[config.mk]
export PLATFORM = asap7
export DESIGN_NAME = cache_fill_arbiter
export DESIGN_NICKNAME = d
export VERILOG_FILES = /design/src/rtl/cache_fill_arbiter.sv
export SDC_FILE = /design/constraint.sdc
export NUM_CORES = 1
export LEC_CHECK = 0
export ABC_CLOCK_PERIOD_IN_PS = 220
export BUFFER_PORTS_ARGS = -buffer_cell BUFx4_ASAP7_75t_R
export CORE_ASPECT_RATIO = 0.5
export CORE_MARGIN = 1.2
export CORE_UTILIZATION = 39
export CORNER = BC
export DETAILED_ROUTE_END_ITERATION = 10
export PLACE_DENSITY = 0.67
export SETUP_SLACK_MARGIN = 2.0
export SLEW_MARGIN = 10
export SYNTH_ARGS = -nofsm -noshare
export SYNTH_HDL_FRONTEND = slang
export SYNTH_SLANG_ARGS = --single-unit
[constraint.sdc]
# times in ps, capacitances in fF
create_clock -name clk -period 220 [get_ports clk]
set_input_delay 44 -clock clk [delete_from_list [all_inputs] [get_ports clk]]
set_output_delay 44 -clock clk [all_outputs]
set_load 2 [all_outputs]
[src/rtl/cache_fill_arbiter.sv]
// cache_fill_arbiter: arbitrates NUM_CH cache miss channels and one write-through
// store port onto a single pipelined memory. A granted miss issues a block-sized
// burst of word reads; returned words stream back to the owning channel with a
// per-word valid and a done pulse on the last word of the block.
// Build option: CACHE_FILL_ROUND_ROBIN_EN selects round-robin miss grant
// (default: fixed priority, lowest channel index wins).
module cache_fill_arbiter #(
    parameter int ADDR_W      = 16,
    parameter int DATA_W      = 16,
    parameter int NUM_CH      = 2,
    parameter int BLOCK_WORDS = 8
) (
    input  logic                     clk,
    input  logic                     rst_n,
    input  logic [NUM_CH-1:0]        miss_req,
    input  logic [NUM_CH*ADDR_W-1:0] miss_addr,
    output logic [NUM_CH-1:0]        fill_valid,
    output logic [NUM_CH-1:0]        fill_done,
    output logic [DATA_W-1:0]        fill_data,
    output logic [ADDR_W-1:0]        fill_addr,
    input  logic                     wr_req,
    input  logic [ADDR_W-1:0]        wr_addr,
    input  logic [DATA_W-1:0]        wr_data,
    output logic                     wr_ack,
    output logic                     mem_en,
    output logic                     mem_wr,
    output logic [ADDR_W-1:0]        mem_addr,
    output logic [DATA_W-1:0]        mem_wdata,
    input  logic [DATA_W-1:0]        mem_rdata,
    input  logic                     mem_rvalid,
    output logic                     busy
);
    localparam int CNT_W = $clog2(BLOCK_WORDS);
    localparam int OFF_W = CNT_W + 1;                 // byte offset bits within a block
    localparam int CH_W  = (NUM_CH > 1) ? $clog2(NUM_CH) : 1;
    localparam logic [ADDR_W-1:0] BLK_MASK = ~ADDR_W'((1 << OFF_W) - 1);

    typedef enum logic [1:0] {IDLE, WRITE, ISSUE, DRAIN} state_t;

    state_t              state_q, state_d;
    logic [CH_W-1:0]     ch_q, ch_d;
    logic [ADDR_W-1:0]   base_q, base_d;
    logic [CNT_W-1:0]    issue_cnt_q, issue_cnt_d;
    logic [CNT_W-1:0]    ret_cnt_q, ret_cnt_d;

    logic [NUM_CH-1:0]   fill_valid_q, fill_valid_d;
    logic [NUM_CH-1:0]   fill_done_q, fill_done_d;
    logic [DATA_W-1:0]   fill_data_q, fill_data_d;
    logic [ADDR_W-1:0]   fill_addr_q, fill_addr_d;
    logic                wr_ack_q, wr_ack_d;
    logic                mem_en_q, mem_en_d;
    logic                mem_wr_q, mem_wr_d;
    logic [ADDR_W-1:0]   mem_addr_q, mem_addr_d;
    logic [DATA_W-1:0]   mem_wdata_q, mem_wdata_d;
    logic                busy_q;

    logic                gnt_vld;
    logic [CH_W-1:0]     gnt_ch;
    logic [ADDR_W-1:0]   gnt_addr;

`ifdef CACHE_FILL_ROUND_ROBIN_EN
    logic [CH_W-1:0]     rr_q, rr_d;

    // Round-robin grant: first requester at or after the pointer wins.
    always_comb begin
        int idx;
        idx      = 0;
        gnt_vld  = 1'b0;
        gnt_ch   = '0;
        gnt_addr = '0;
        // Descending scan so the smallest offset from the pointer overwrites last.
        for (int k = NUM_CH - 1; k >= 0; k--) begin
            idx = (int'(rr_q) + k) % NUM_CH;
            if (miss_req[idx]) begin
                gnt_vld  = 1'b1;
                gnt_ch   = CH_W'(idx);
                gnt_addr = miss_addr[idx*ADDR_W +: ADDR_W];
            end
        end
    end
`else
    // Fixed-priority grant: lowest-index requester wins.
    always_comb begin
        gnt_vld  = 1'b0;
        gnt_ch   = '0;
        gnt_addr = '0;
        for (int c = NUM_CH - 1; c >= 0; c--) begin
            if (miss_req[c]) begin
                gnt_vld  = 1'b1;
                gnt_ch   = CH_W'(c);
                gnt_addr = miss_addr[c*ADDR_W +: ADDR_W];
            end
        end
    end
`endif

    // Next-state and registered-output decode; outputs are loaded on the edge
    // that enters a state so they line up with that state's cycles.
    always_comb begin
        state_d      = state_q;
        ch_d         = ch_q;
        base_d       = base_q;
        issue_cnt_d  = issue_cnt_q;
        ret_cnt_d    = ret_cnt_q;
        fill_valid_d = '0;
        fill_done_d  = '0;
        fill_data_d  = '0;
        fill_addr_d  = '0;
        wr_ack_d     = 1'b0;
        mem_en_d     = 1'b0;
        mem_wr_d     = 1'b0;
        mem_addr_d   = '0;
        mem_wdata_d  = '0;
`ifdef CACHE_FILL_ROUND_ROBIN_EN
        rr_d         = rr_q;
`endif
        case (state_q)
            IDLE: begin
                // Stores first, so a fill that follows reads the stored data.
                if (wr_req) begin
                    state_d     = WRITE;
                    wr_ack_d    = 1'b1;
                    mem_en_d    = 1'b1;
                    mem_wr_d    = 1'b1;
                    mem_addr_d  = wr_addr;
                    mem_wdata_d = wr_data;
                end else if (gnt_vld) begin
                    state_d     = ISSUE;
                    ch_d        = gnt_ch;
                    base_d      = gnt_addr & BLK_MASK;
                    issue_cnt_d = '0;
                    ret_cnt_d   = '0;
                    mem_en_d    = 1'b1;
                    mem_addr_d  = gnt_addr & BLK_MASK;
                end
            end
            WRITE: state_d = IDLE;
            ISSUE: begin
                // issue_cnt_q is the index of the word currently on the bus.
                if (issue_cnt_q == CNT_W'(BLOCK_WORDS - 1)) begin
                    state_d = DRAIN;
                end else begin
                    issue_cnt_d = issue_cnt_q + 1'b1;
                    mem_en_d    = 1'b1;
                    mem_addr_d  = base_q + ADDR_W'({issue_cnt_d, 1'b0});
                end
            end
            DRAIN: ;
            default: state_d = IDLE;
        endcase

        // Returns are only accepted while a fill owns the port; anything else is stale.
        if ((state_q == ISSUE || state_q == DRAIN) && mem_rvalid) begin
            fill_valid_d[ch_q] = 1'b1;
            fill_data_d        = mem_rdata;
            fill_addr_d        = base_q + ADDR_W'({ret_cnt_q, 1'b0});
            ret_cnt_d          = ret_cnt_q + 1'b1;
            if (ret_cnt_q == CNT_W'(BLOCK_WORDS - 1)) begin
                fill_done_d[ch_q] = 1'b1;
                state_d           = IDLE;
                mem_en_d          = 1'b0;
                mem_addr_d        = '0;
`ifdef CACHE_FILL_ROUND_ROBIN_EN
                rr_d = (ch_q == CH_W'(NUM_CH - 1)) ? '0 : ch_q + 1'b1;
`endif
            end
        end
    end

    // State, bookkeeping and output registers with synchronous reset.
    always_ff @(posedge clk) begin
        if (!rst_n) begin
            state_q      <= IDLE;
            ch_q         <= '0;
            base_q       <= '0;
            issue_cnt_q  <= '0;
            ret_cnt_q    <= '0;
            fill_valid_q <= '0;
            fill_done_q  <= '0;
            fill_data_q  <= '0;
            fill_addr_q  <= '0;
            wr_ack_q     <= 1'b0;
            mem_en_q     <= 1'b0;
            mem_wr_q     <= 1'b0;
            mem_addr_q   <= '0;
            mem_wdata_q  <= '0;
            busy_q       <= 1'b0;
`ifdef CACHE_FILL_ROUND_ROBIN_EN
            rr_q         <= '0;
`endif
        end else begin
            state_q      <= state_d;
            ch_q         <= ch_d;
            base_q       <= base_d;
            issue_cnt_q  <= issue_cnt_d;
            ret_cnt_q    <= ret_cnt_d;
            fill_valid_q <= fill_valid_d;
            fill_done_q  <= fill_done_d;
            fill_data_q  <= fill_data_d;
            fill_addr_q  <= fill_addr_d;
            wr_ack_q     <= wr_ack_d;
            mem_en_q     <= mem_en_d;
            mem_wr_q     <= mem_wr_d;
            mem_addr_q   <= mem_addr_d;
            mem_wdata_q  <= mem_wdata_d;
            // Registered copy of the current state, so busy drops the cycle after fill_done.
            busy_q       <= (state_q != IDLE);
`ifdef CACHE_FILL_ROUND_ROBIN_EN
            rr_q         <= rr_d;
`endif
        end
    end

    assign fill_valid = fill_valid_q;
    assign fill_done  = fill_done_q;
    assign fill_data  = fill_data_q;
    assign fill_addr  = fill_addr_q;
    assign wr_ack     = wr_ack_q;
    assign mem_en     = mem_en_q;
    assign mem_wr     = mem_wr_q;
    assign mem_addr   = mem_addr_q;
    assign mem_wdata  = mem_wdata_q;
    assign busy       = busy_q;

endmodule

Word level (Yosys, flattened, before mapping)
Index checks and enable logic that the tools add are counted.

word-level totals
  bits in registers = 92
  bits in latches = 0
  memory bits (writable) = 0
  ROM bits = 0
  logic and storage cells = 77
  memories = 0

operators by class
  add/sub/neg operators = 4
  multiply operators = 0
  divide/modulo/power cells = 0
  order comparisons = 2
  equality and inequality tests = 9
  shifts and indexed selects = 0
  multiplexer cells = 32
  bitwise gates (word level) = 1
  reduce and logical (&&, ||, !) cells = 15

operators by type and width
  operator             number
  $mux 16              7
  $add 16x4->16        2
  $pmux 16 s2          1
  $mux 3               5
  $reduce_and 3->1     4
  $mux 1               10
  $mux 2               5
  $reduce_bool 2->1    4
  $add 3x1->3 const B  2
  $eq 3x3->1 const B   2
  $ne 2x2->1 const B   3
  $pmux 2 s3           1
  $pmux 3 s2           1
  $eq 2x2->1 const B   2
  $reduce_and 2->1     2
  $reduce_and 4->1     1
  $eq 2x1->1 const B   1
  $logic_and 1x1->1    2
  $logic_not 2->1      1
  $lt 1x2->1 const B   1
  $ne 2x1->1 const B   1
  $pmux 1 s2           1
  $demux 1 s1          1
  $ge 1x1->1 const B   1
  2 further kinds      2

Logic depth before layout (Yosys ltp)
Gate-level depths: netlist of the first run.

  depth in word-level cells = 7
  depth in mapped cells = 7
  depth with buffers taken out = 4

Least setup slack after synthesis of the first run
No wires, ideal clock.

  path kind = reg-to-reg
  from = register state_q[0]
  to = register base_q[12]
  arrival time = 148.9 ps
  slack = 56.1 ps
  stages on the path, launching flop included = 8
  buffers on the path = 3
  clock period less this slack = 163.9 ps
  path through = DFFHQNx1 > BUFx6f > AND2x4 > AND3x1 > BUFx6f > BUFx12f > OA21x2 > OA21x2

between the ends
  cells in the longest elaborated chain, start to end = 2

ends and longest elaborated chain
  what                               RTL line  RTL
  start, declared                    40        state_t state_q, state_d;
  start signal, assigned             192       state_q <= state_d;
  $logic_not 2->1                    117       case (state_q)
  $reduce_and 3->1 (no source line)  n/a
  end signal, assigned               194       base_q <= base_d;
  end, declared                      42        logic [ADDR_W-1:0] base_q, base_d;

No other way between the ends.
A chain may end at the register's enable or synchronous reset.

Worst setup path in the final report of the first run
  from = register state_q[1]
  to = register base_q[6]

Same word-level chain as after synthesis.

==> results.json, run 1 <==
{
  "yosys_warnings": 1,
  "gp_congestion": 0.527,
  "drive_gt1_share_pct": 44.7,
  "swShare_pct": 26.2,
  "initial_core_util_pct": 40.5,
  "grt_overflow": 0,
  "min_period_ps": 196,
  "fin_setup_tns_ps": 0,
  "drtIter0Drc": 65,
  "wl_per_cell_um": 1.81,
  "critPathCaptureType": "flop",
  "dr.pass1.iters": 2,
  "peakVddDrop_mv": 7.80,
  "p_leak_nw": 44.3,
  "p_sw_uw": 342,
  "clock_path_buffers": 2,
  "critPathLaunchType": "flop",
  "slew_viol_final": 0,
  "clkPwrFrac_pct": 31.7,
  "hpwl_um": 830,
  "insertion_delay_ps": 49,
  "setup_viol": 0,
  "cts_tree": "built",
  "layoutNonFillerInstCount": 599,
  "synth_fp_nets": 482,
  "vias": 3639,
  "antenna_cells": 0,
  "hold_slack_ps": 7.73,
  "synth_top_area_cell": "DFFHQNx1",
  "fin_skew_ps": 3.70,
  "viasPerCell": 6.08,
  "io-pin-count": 158,
  "synth_cells": 396,
  "async_flop_share_pct": 0,
  "ys_top_cells_by_area": "DFFHQNx1 (52%), AND3x1 (9.9%), OA21x2 (9.2%)",
  "fmax_mhz": 5090,
  "ys_seq_elements": 91,
  "syn_area_per_cell_um2": 0.129,
  "m4_length_um": 111,
  "hold_path_class": "in2reg",
  "first_global_vias": 3472,
  "cts_buffers": 9,
  "synth_cell_types": 25,
  "final_common_cell": "BUFx4",
  "synthFlopType": "DFFHQNx1",
  "core_um2": 126,
  "drc": 0,
  "die_h_um": 10.5,
  "dp_cells": 583,
  "critical_path.max_fanout": 28,
  "die_area_um2": 195,
  "area_growth_pct": 33.5,
  "relSlewSlack_pct": 72.2,
  "post_dp_cell_area_um2": 66.1,
  "status": "complete, no violations",
  "pwr_density_cell_mw_per_mm2": 19100,
  "drv_cap": 0,
  "cts.clk_slew.worst_paths_ps": 22,
  "nets": 622,
  "worst_slew_pin_slew_ps": 89.0,
  "critical_path_class": "reg2reg",
  "grt_max_degree": 44,
  "cts_setup_buffers": 0,
  "synth_top_area_share_pct": 52.0,
  "grt_first_pass_wirelength_um": 1670,
  "hold_viol": 0,
  "p_seq_share_pct": 51.6,
  "grt_setup_unrepaired": "false",
  "cts_root_buf": "BUFx4",
  "fin_crit_sh_pct": 89.2,
  "wirelength_um": 1080,
  "route.m3.wl_um": 462,
  "grt_usage_pct": 6.75,
  "die_w_um": 18.6,
  "antenna_left": 0,
  "hold_buffers": 0,
  "std_cell_rows": 29,
  "wl_m2_um": 426,
  "required_ps": 261,
  "arrival_ps": 237,
  "cts_resized": 0,
  "p_int_uw": 962,
  "netlist_area_um2": 51.1,
  "h-tree-depth": 3,
  "finish.instance_area_um2": 68.2,
  "io_buffers": 148,
  "seq_area_frac_synth_pct": 52.0,
  "cts.sinks": 91,
  "most-common-layout-cells": "BUFx4 (157), DFFHQNx1 (91), INVx1 (88)",
  "p_comb_share_pct": 16.7,
  "power_mw": 1.30
}
## area by class of cell
| class | count | area, um2 |
|---|---|---|
| sequential | 91 | 26.5 |
| tie | 1 | 0.0437 |
| multi-input combinational | 190 | 18.2 |
| clock inverter | 5 | 0.714 |
| tap | 58 | 1.69 |
| timing repair buffer | 154 | 15.7 |
| inverter | 89 | 3.92 |
| clock buffer | 11 | 1.39 |
| fill | 663 | 57.8 |
## state kept, by name, indices dropped and copies added (netlist names)
name         flops
base_q          12
mem_en           1
ret_cnt_q        3
fill_valid       2
issue_cnt_q      3
mem_wdata       16
busy             1
ch_q             1
fill_addr       15
state_q          2
mem_wr           1
fill_data       16
mem_addr        16
fill_done        2
## path summary, 6_finish.rpt
path                 from           end  slack, ps  cells past startpoint
max            state_q[1]     base_q[6]         24                      5
min          mem_rdata[4]  fill_data[4]          8                      2
max reg2reg    state_q[1]     base_q[6]         24                      5
min reg2reg     base_q[7]  fill_addr[7]         39                      1
## synth_stat cells (2+ instances only)
cell type and n:
AND2x2 18, AND3x1 58, AO21x1 4, AO32x1 13, AOI211x1 2, AOI21x1 2
BUFx2 17, BUFx3 3, BUFx6f 4, DFFHQNx1 91, INVx1 88, NAND2x1 2
NOR2x1 31, OA211x2 3, OA21x2 46, OR3x1 5
## routing by layer
layer / vias up / global-route usage (%) / share of wire [%]
M1: 1522 / - / -
M2: 1782 / 14.2 / 39
M3: 241 / 12.4 / 43
M4: 92 / 3.26 / 10
M5: 2 / 3.36 / 7.6
M6: 0 / 0 / 0
M7: - / 0 / 0
## power by group through the flow
stage	logic (mW)	clock network [mW]	registers [mW]
2_1_floorplan	0.141	0	0.694
3_3_place_gp	0.218	0	0.699
3_5_place_dp	0.219	0	0.699
4_1_cts	0.220	0.417	0.673
5_1_grt	0.228	0.433	0.675
6_report	0.218	0.414	0.673
## stage by stage
step,util (%),setup WS [ps]
after global routing,54.1,25.4
final,54.1,23.7
after global placement,52.5,28.3
after detailed placement,52.5,28.2
after CTS,54.1,35.8
after floorplan,-,56.1
## cells by family after synthesis
family / share of synthesized area, %
AOI/OAI and AO/OA: 14.9
xor gates and xnor gates: 0.314
buffers and inverters: 12.3
DFF: 52.0
other: 0.0856
and+or+nand+nor: 20.5
## critical path, cell delays in order, from the launching register on
cell	delay, ps
DFFHQNx1	68
AND2x4	25
AND3x1	20
BUFx6f	19
OA21x2	24
OA21x2	16
Note: power is estimated with default switching activity, not from simulation.
==> run 2: changes to the inputs <==
CORE_UTILIZATION = 50   (was 39)
PLACE_DENSITY = 0.82   (was 0.67)
==> run 2 against run 1 <==
Critical path depth unchanged. Global-route usage increased by 1.7 points. First-iteration DRC count decreased by 26%. Setup slack better by 7.2 ps. Via count grew 1.1%. Routed wire length decreased by 1.8%. Non-clock buffer count is the same. Die area is 18% lower. Critical path type unchanged.
==> results.json, run 2 (synthesis results as in run 1) <==
{
  "status": "complete, no violations",
  "min_period_ps": 189,
  "cts.sinks": 91,
  "h-tree-depth": 3,
  "dr.pass1.iters": 3,
  "critical_path_class": "reg2reg",
  "hold_path_class": "in2reg",
  "required_ps": 259,
  "insertion_delay_ps": 48,
  "cts_root_buf": "BUFx4",
  "final_common_cell": "BUFx4",
  "fin_crit_sh_pct": 86.0,
  "vias": 3680,
  "relSlewSlack_pct": 72.4,
  "io-pin-count": 158,
  "hold_slack_ps": 9.27,
  "drc": 0,
  "p_leak_nw": 44.6,
  "clock_path_buffers": 2,
  "cts_resized": 0,
  "io_buffers": 148,
  "grt_first_pass_wirelength_um": 1680,
  "fin_setup_tns_ps": 0,
  "drv_cap": 0,
  "reg2reg_depth": 5,
  "critical_path.max_fanout": 28,
  "antenna_cells": 0,
  "whs_path_depth": 2,
  "die_w_um": 16.7,
  "nets": 622,
  "drtIter0Drc": 48,
  "antenna_left": 0,
  "post_dp_cell_area_um2": 65.9,
  "arrival_ps": 229,
  "viasPerCell": 6.23,
  "finish.instance_area_um2": 68.0,
  "seq_area_um2": 26.5,
  "most-common-layout-cells": "BUFx4 (157), DFFHQNx1 (91), INVx1 (88)",
  "peakVddDrop_mv": 6.60,
  "n_fill_cell": 521,
  "multiInputGateArea_um2": 18.2,
  "hold_viol": 0,
  "cts.clk_slew.worst_paths_ps": 20,
  "fin_skew_ps": 3.10,
  "critPathLaunchType": "flop",
  "grt_setup_unrepaired": "false",
  "std_cell_rows": 25,
  "finalWorstSetupSlack_ps": 30.9,
  "slew_viol_final": 0,
  "gp_congestion": 0.538,
  "worst_slew_pin_slew_ps": 88.3,
  "core_um2": 95.9,
  "grt_max_degree": 32,
  "setup_viol": 0,
  "die_area_um2": 159,
  "grt_usage_pct": 8.47,
  "drive_gt1_share_pct": 44.7,
  "first_global_vias": 3435,
  "wirelength_um": 1060,
  "reg2reg_slack_ps": 31,
  "grt_overflow": 0,
  "cts_buffers": 9,
  "critPathCaptureType": "flop",
  "cts_setup_buffers": 0,
  "hpwl_um": 825,
  "initial_core_util_pct": 53.3,
  "die_h_um": 9.55,
  "pwr_density_cell_mw_per_mm2": 19600,
  "wl_per_cell_um": 1.80,
  "cts_tree": "built",
  "fmax_mhz": 5290,
  "area_growth_pct": 33.2,
  "hold_buffers": 0,
  "preCtsSetupSlack_ps": 29.5
}
==> run 2: cell type report <==
type	instances	share of cell area, %
Tie cell	1	0.0643
Timing Repair Buffer	154	23.1
Inverter	89	5.76
Clock inverter	2	0.214
Clock buffer	14	2.89
Tap cell	50	2.14
Sequential cell	91	39.0
Multi-Input combinational cell	190	26.8
==> run 2: final timing paths <==
kind / from / to
max: state_q[1] / base_q[5]
min reg2reg: ch_q / fill_valid[1]
max reg2reg: state_q[1] / base_q[5]
min: wr_addr[0] / mem_addr[0]
==> run 2: metrics by stage <==
stage / utilization [%] / instances / total power, mW
after floorplan: - / 396 / 0.835
after global placement: 68.8 / 575 / 0.916
after detailed placement: 68.8 / 575 / 0.917
after CTS: 71.0 / 591 / 1.34
after global routing: 71.0 / 591 / 1.37
final: 71.0 / 591 / 1.33
==> run 2: worst max-delay path: stages, from the launching register on <==
cell and delay (ps):
DFFHQNx1 67, AND2x4 25, AND3x1 20, BUFx6f 22
OA21x2 23, OA21x2 16
==> run 2: power by group <==
part / internal, mW / leakage, nW / switching, mW
clock network: 0.235 / 1.78 / 0.206
logic: 0.128 / 27.9 / 0.0893
registers: 0.657 / 14.9 / 0.0172
==> run 2: per-layer routing <==
layer	up-vias	wire (um)	GRT usage, %
M7	-	0	0
M6	0	0	0
M5	0	75	3.92
M4	92	124	3.88
M3	251	465	15.6
M2	1815	398	18.2
M1	1522	-	-
==> run 3: changes to the inputs <==
CORE_UTILIZATION = 40   (was 50)
CTS_CLUSTER_SIZE = 8   (was unset)
PLACE_DENSITY = 0.68   (was 0.82)
==> run 3 against run 2 <==
Utilization fell by 16 points. Largest cell class unchanged. Critical path depth unchanged. Sequential cell count did not move. Combinational power is essentially flat. Die area rose by 20%. Clock skew is 0.12 ps lower. Hold slack worse by 0.75 ps. Highest routed layer unchanged. Routed wire length rose by 1.8%. First-iteration DRC count decreased by 6.3%. Final cell count increased by 1.5%. Critical path type unchanged.
==> results.json, run 3 (synthesis results as in run 1) <==
{
  "hold_buffers": 0,
  "m4_length_um": 101,
  "wl_m2_um": 440,
  "power_mw": 1.28,
  "critical_path.max_fanout": 17,
  "grt_overflow": 0,
  "die_h_um": 10.4,
  "hold_path_class": "in2reg",
  "setup_viol": 0,
  "wl_per_cell_um": 1.81,
  "finalWorstSetupSlack_ps": 37.4,
  "initial_core_util_pct": 40.9,
  "fin_setup_tns_ps": 0,
  "antenna_left": 0,
  "die_area_um2": 191,
  "drive_gt1_share_pct": 44.8,
  "cts_buffers": 9,
  "h-tree-depth": 3,
  "drc": 0,
  "grt_usage_pct": 7.02,
  "gp_congestion": 0.534,
  "clock_path_buffers": 2,
  "grt_first_pass_wirelength_um": 1690,
  "antenna_cells": 0,
  "most-common-layout-cells": "BUFx4 (157), DFFHQNx1 (91), INVx1 (88)",
  "io_buffers": 148,
  "core_um2": 125,
  "hold_viol": 0,
  "viasPerCell": 6.02,
  "vias": 3611,
  "dr.pass1.iters": 3,
  "worst_slew_pin_slew_ps": 87.8,
  "std_cell_rows": 29,
  "fmax_mhz": 5480,
  "status": "complete, no violations",
  "final_common_cell": "BUFx4",
  "fin_crit_sh_pct": 83.0,
  "required_ps": 261,
  "first_global_vias": 3444,
  "area_growth_pct": 33.2,
  "critical_path_class": "reg2reg",
  "cts_tree": "built",
  "drtIter0Drc": 45,
  "io-pin-count": 158,
  "cts_setup_buffers": 0,
  "hpwl_um": 825,
  "grt_setup_unrepaired": "false",
  "fin_skew_ps": 2.98,
  "critPathCaptureType": "flop",
  "peakVddDrop_mv": 7.09,
  "pwr_density_cell_mw_per_mm2": 18900,
  "cts.sinks": 91,
  "drv_cap": 0,
  "critPathLaunchType": "flop",
  "slew_viol_final": 0,
  "min_period_ps": 183,
  "route.m3.wl_um": 463,
  "grt_max_degree": 44,
  "relSlewSlack_pct": 72.6,
  "wirelength_um": 1080,
  "preCtsSetupSlack_ps": 28.0,
  "cts_resized": 0,
  "cts.clk_slew.worst_paths_ps": 20,
  "die_w_um": 18.4,
  "arrival_ps": 224,
  "nets": 624,
  "cts_root_buf": "BUFx4",
  "insertion_delay_ps": 48,
  "p_leak_nw": 44.3
}
==> run 3: path summary, 6_finish.rpt <==
path | startpoint | slack [ps] | cells past startpoint | endpoint
worst max-delay path | state_q[1] | 37 | 5 | mem_addr[3]
worst min-delay path | wr_data[5] | 9 | 2 | mem_wdata[5]
worst max register to register | state_q[1] | 37 | 5 | mem_addr[3]
worst min register to register | ch_q | 39 | 1 | fill_valid[1]
==> run 3: final cells by class <==
type,count,area [um2]
tie cells,1,0.0437
flip-flops and latches,91,26.5
multi-input cells,190,18.2
fillers,625,56.7
clock buffers,12,1.50
clock inverters,3,0.248
well taps,58,1.69
inverters,89,3.92
repair buffers,156,15.9
==> run 3: where the power goes <==
part,switching (mW),internal (mW)
clock network,0.213,0.178
logic,0.0913,0.129
registers,0.0163,0.657
==> run 3: worst max-delay path, cell delays in order (launching register included) <==
cell	delay (ps)
DFFHQNx1	57
BUFx3	25
INVx3	11
AND2x2	35
AND3x1	27
OA21x2	17
==> run 3: stage by stage <==
step / hold slack [ps] / std cells / utilization (%) / area, um2
finish: 8.53 / 600 / 54.5 / 68.0
detailed placement: 39.1 / 585 / 53.1 / 66.3
global placement: 39.1 / 585 / 53.1 / 66.3
CTS: 7.57 / 600 / 54.5 / 68.0
floorplan: 38.0 / 396 / - / 51.1
global route: 5.22 / 600 / 54.5 / 68.0
==> run 3: per-layer routing <==
metal,GRT usage (%),share of wire [%]
M2,15.3,41
M3,12.5,43
M4,3.56,9.3
M5,3.22,7.1
M6,0,0
M7,0,0
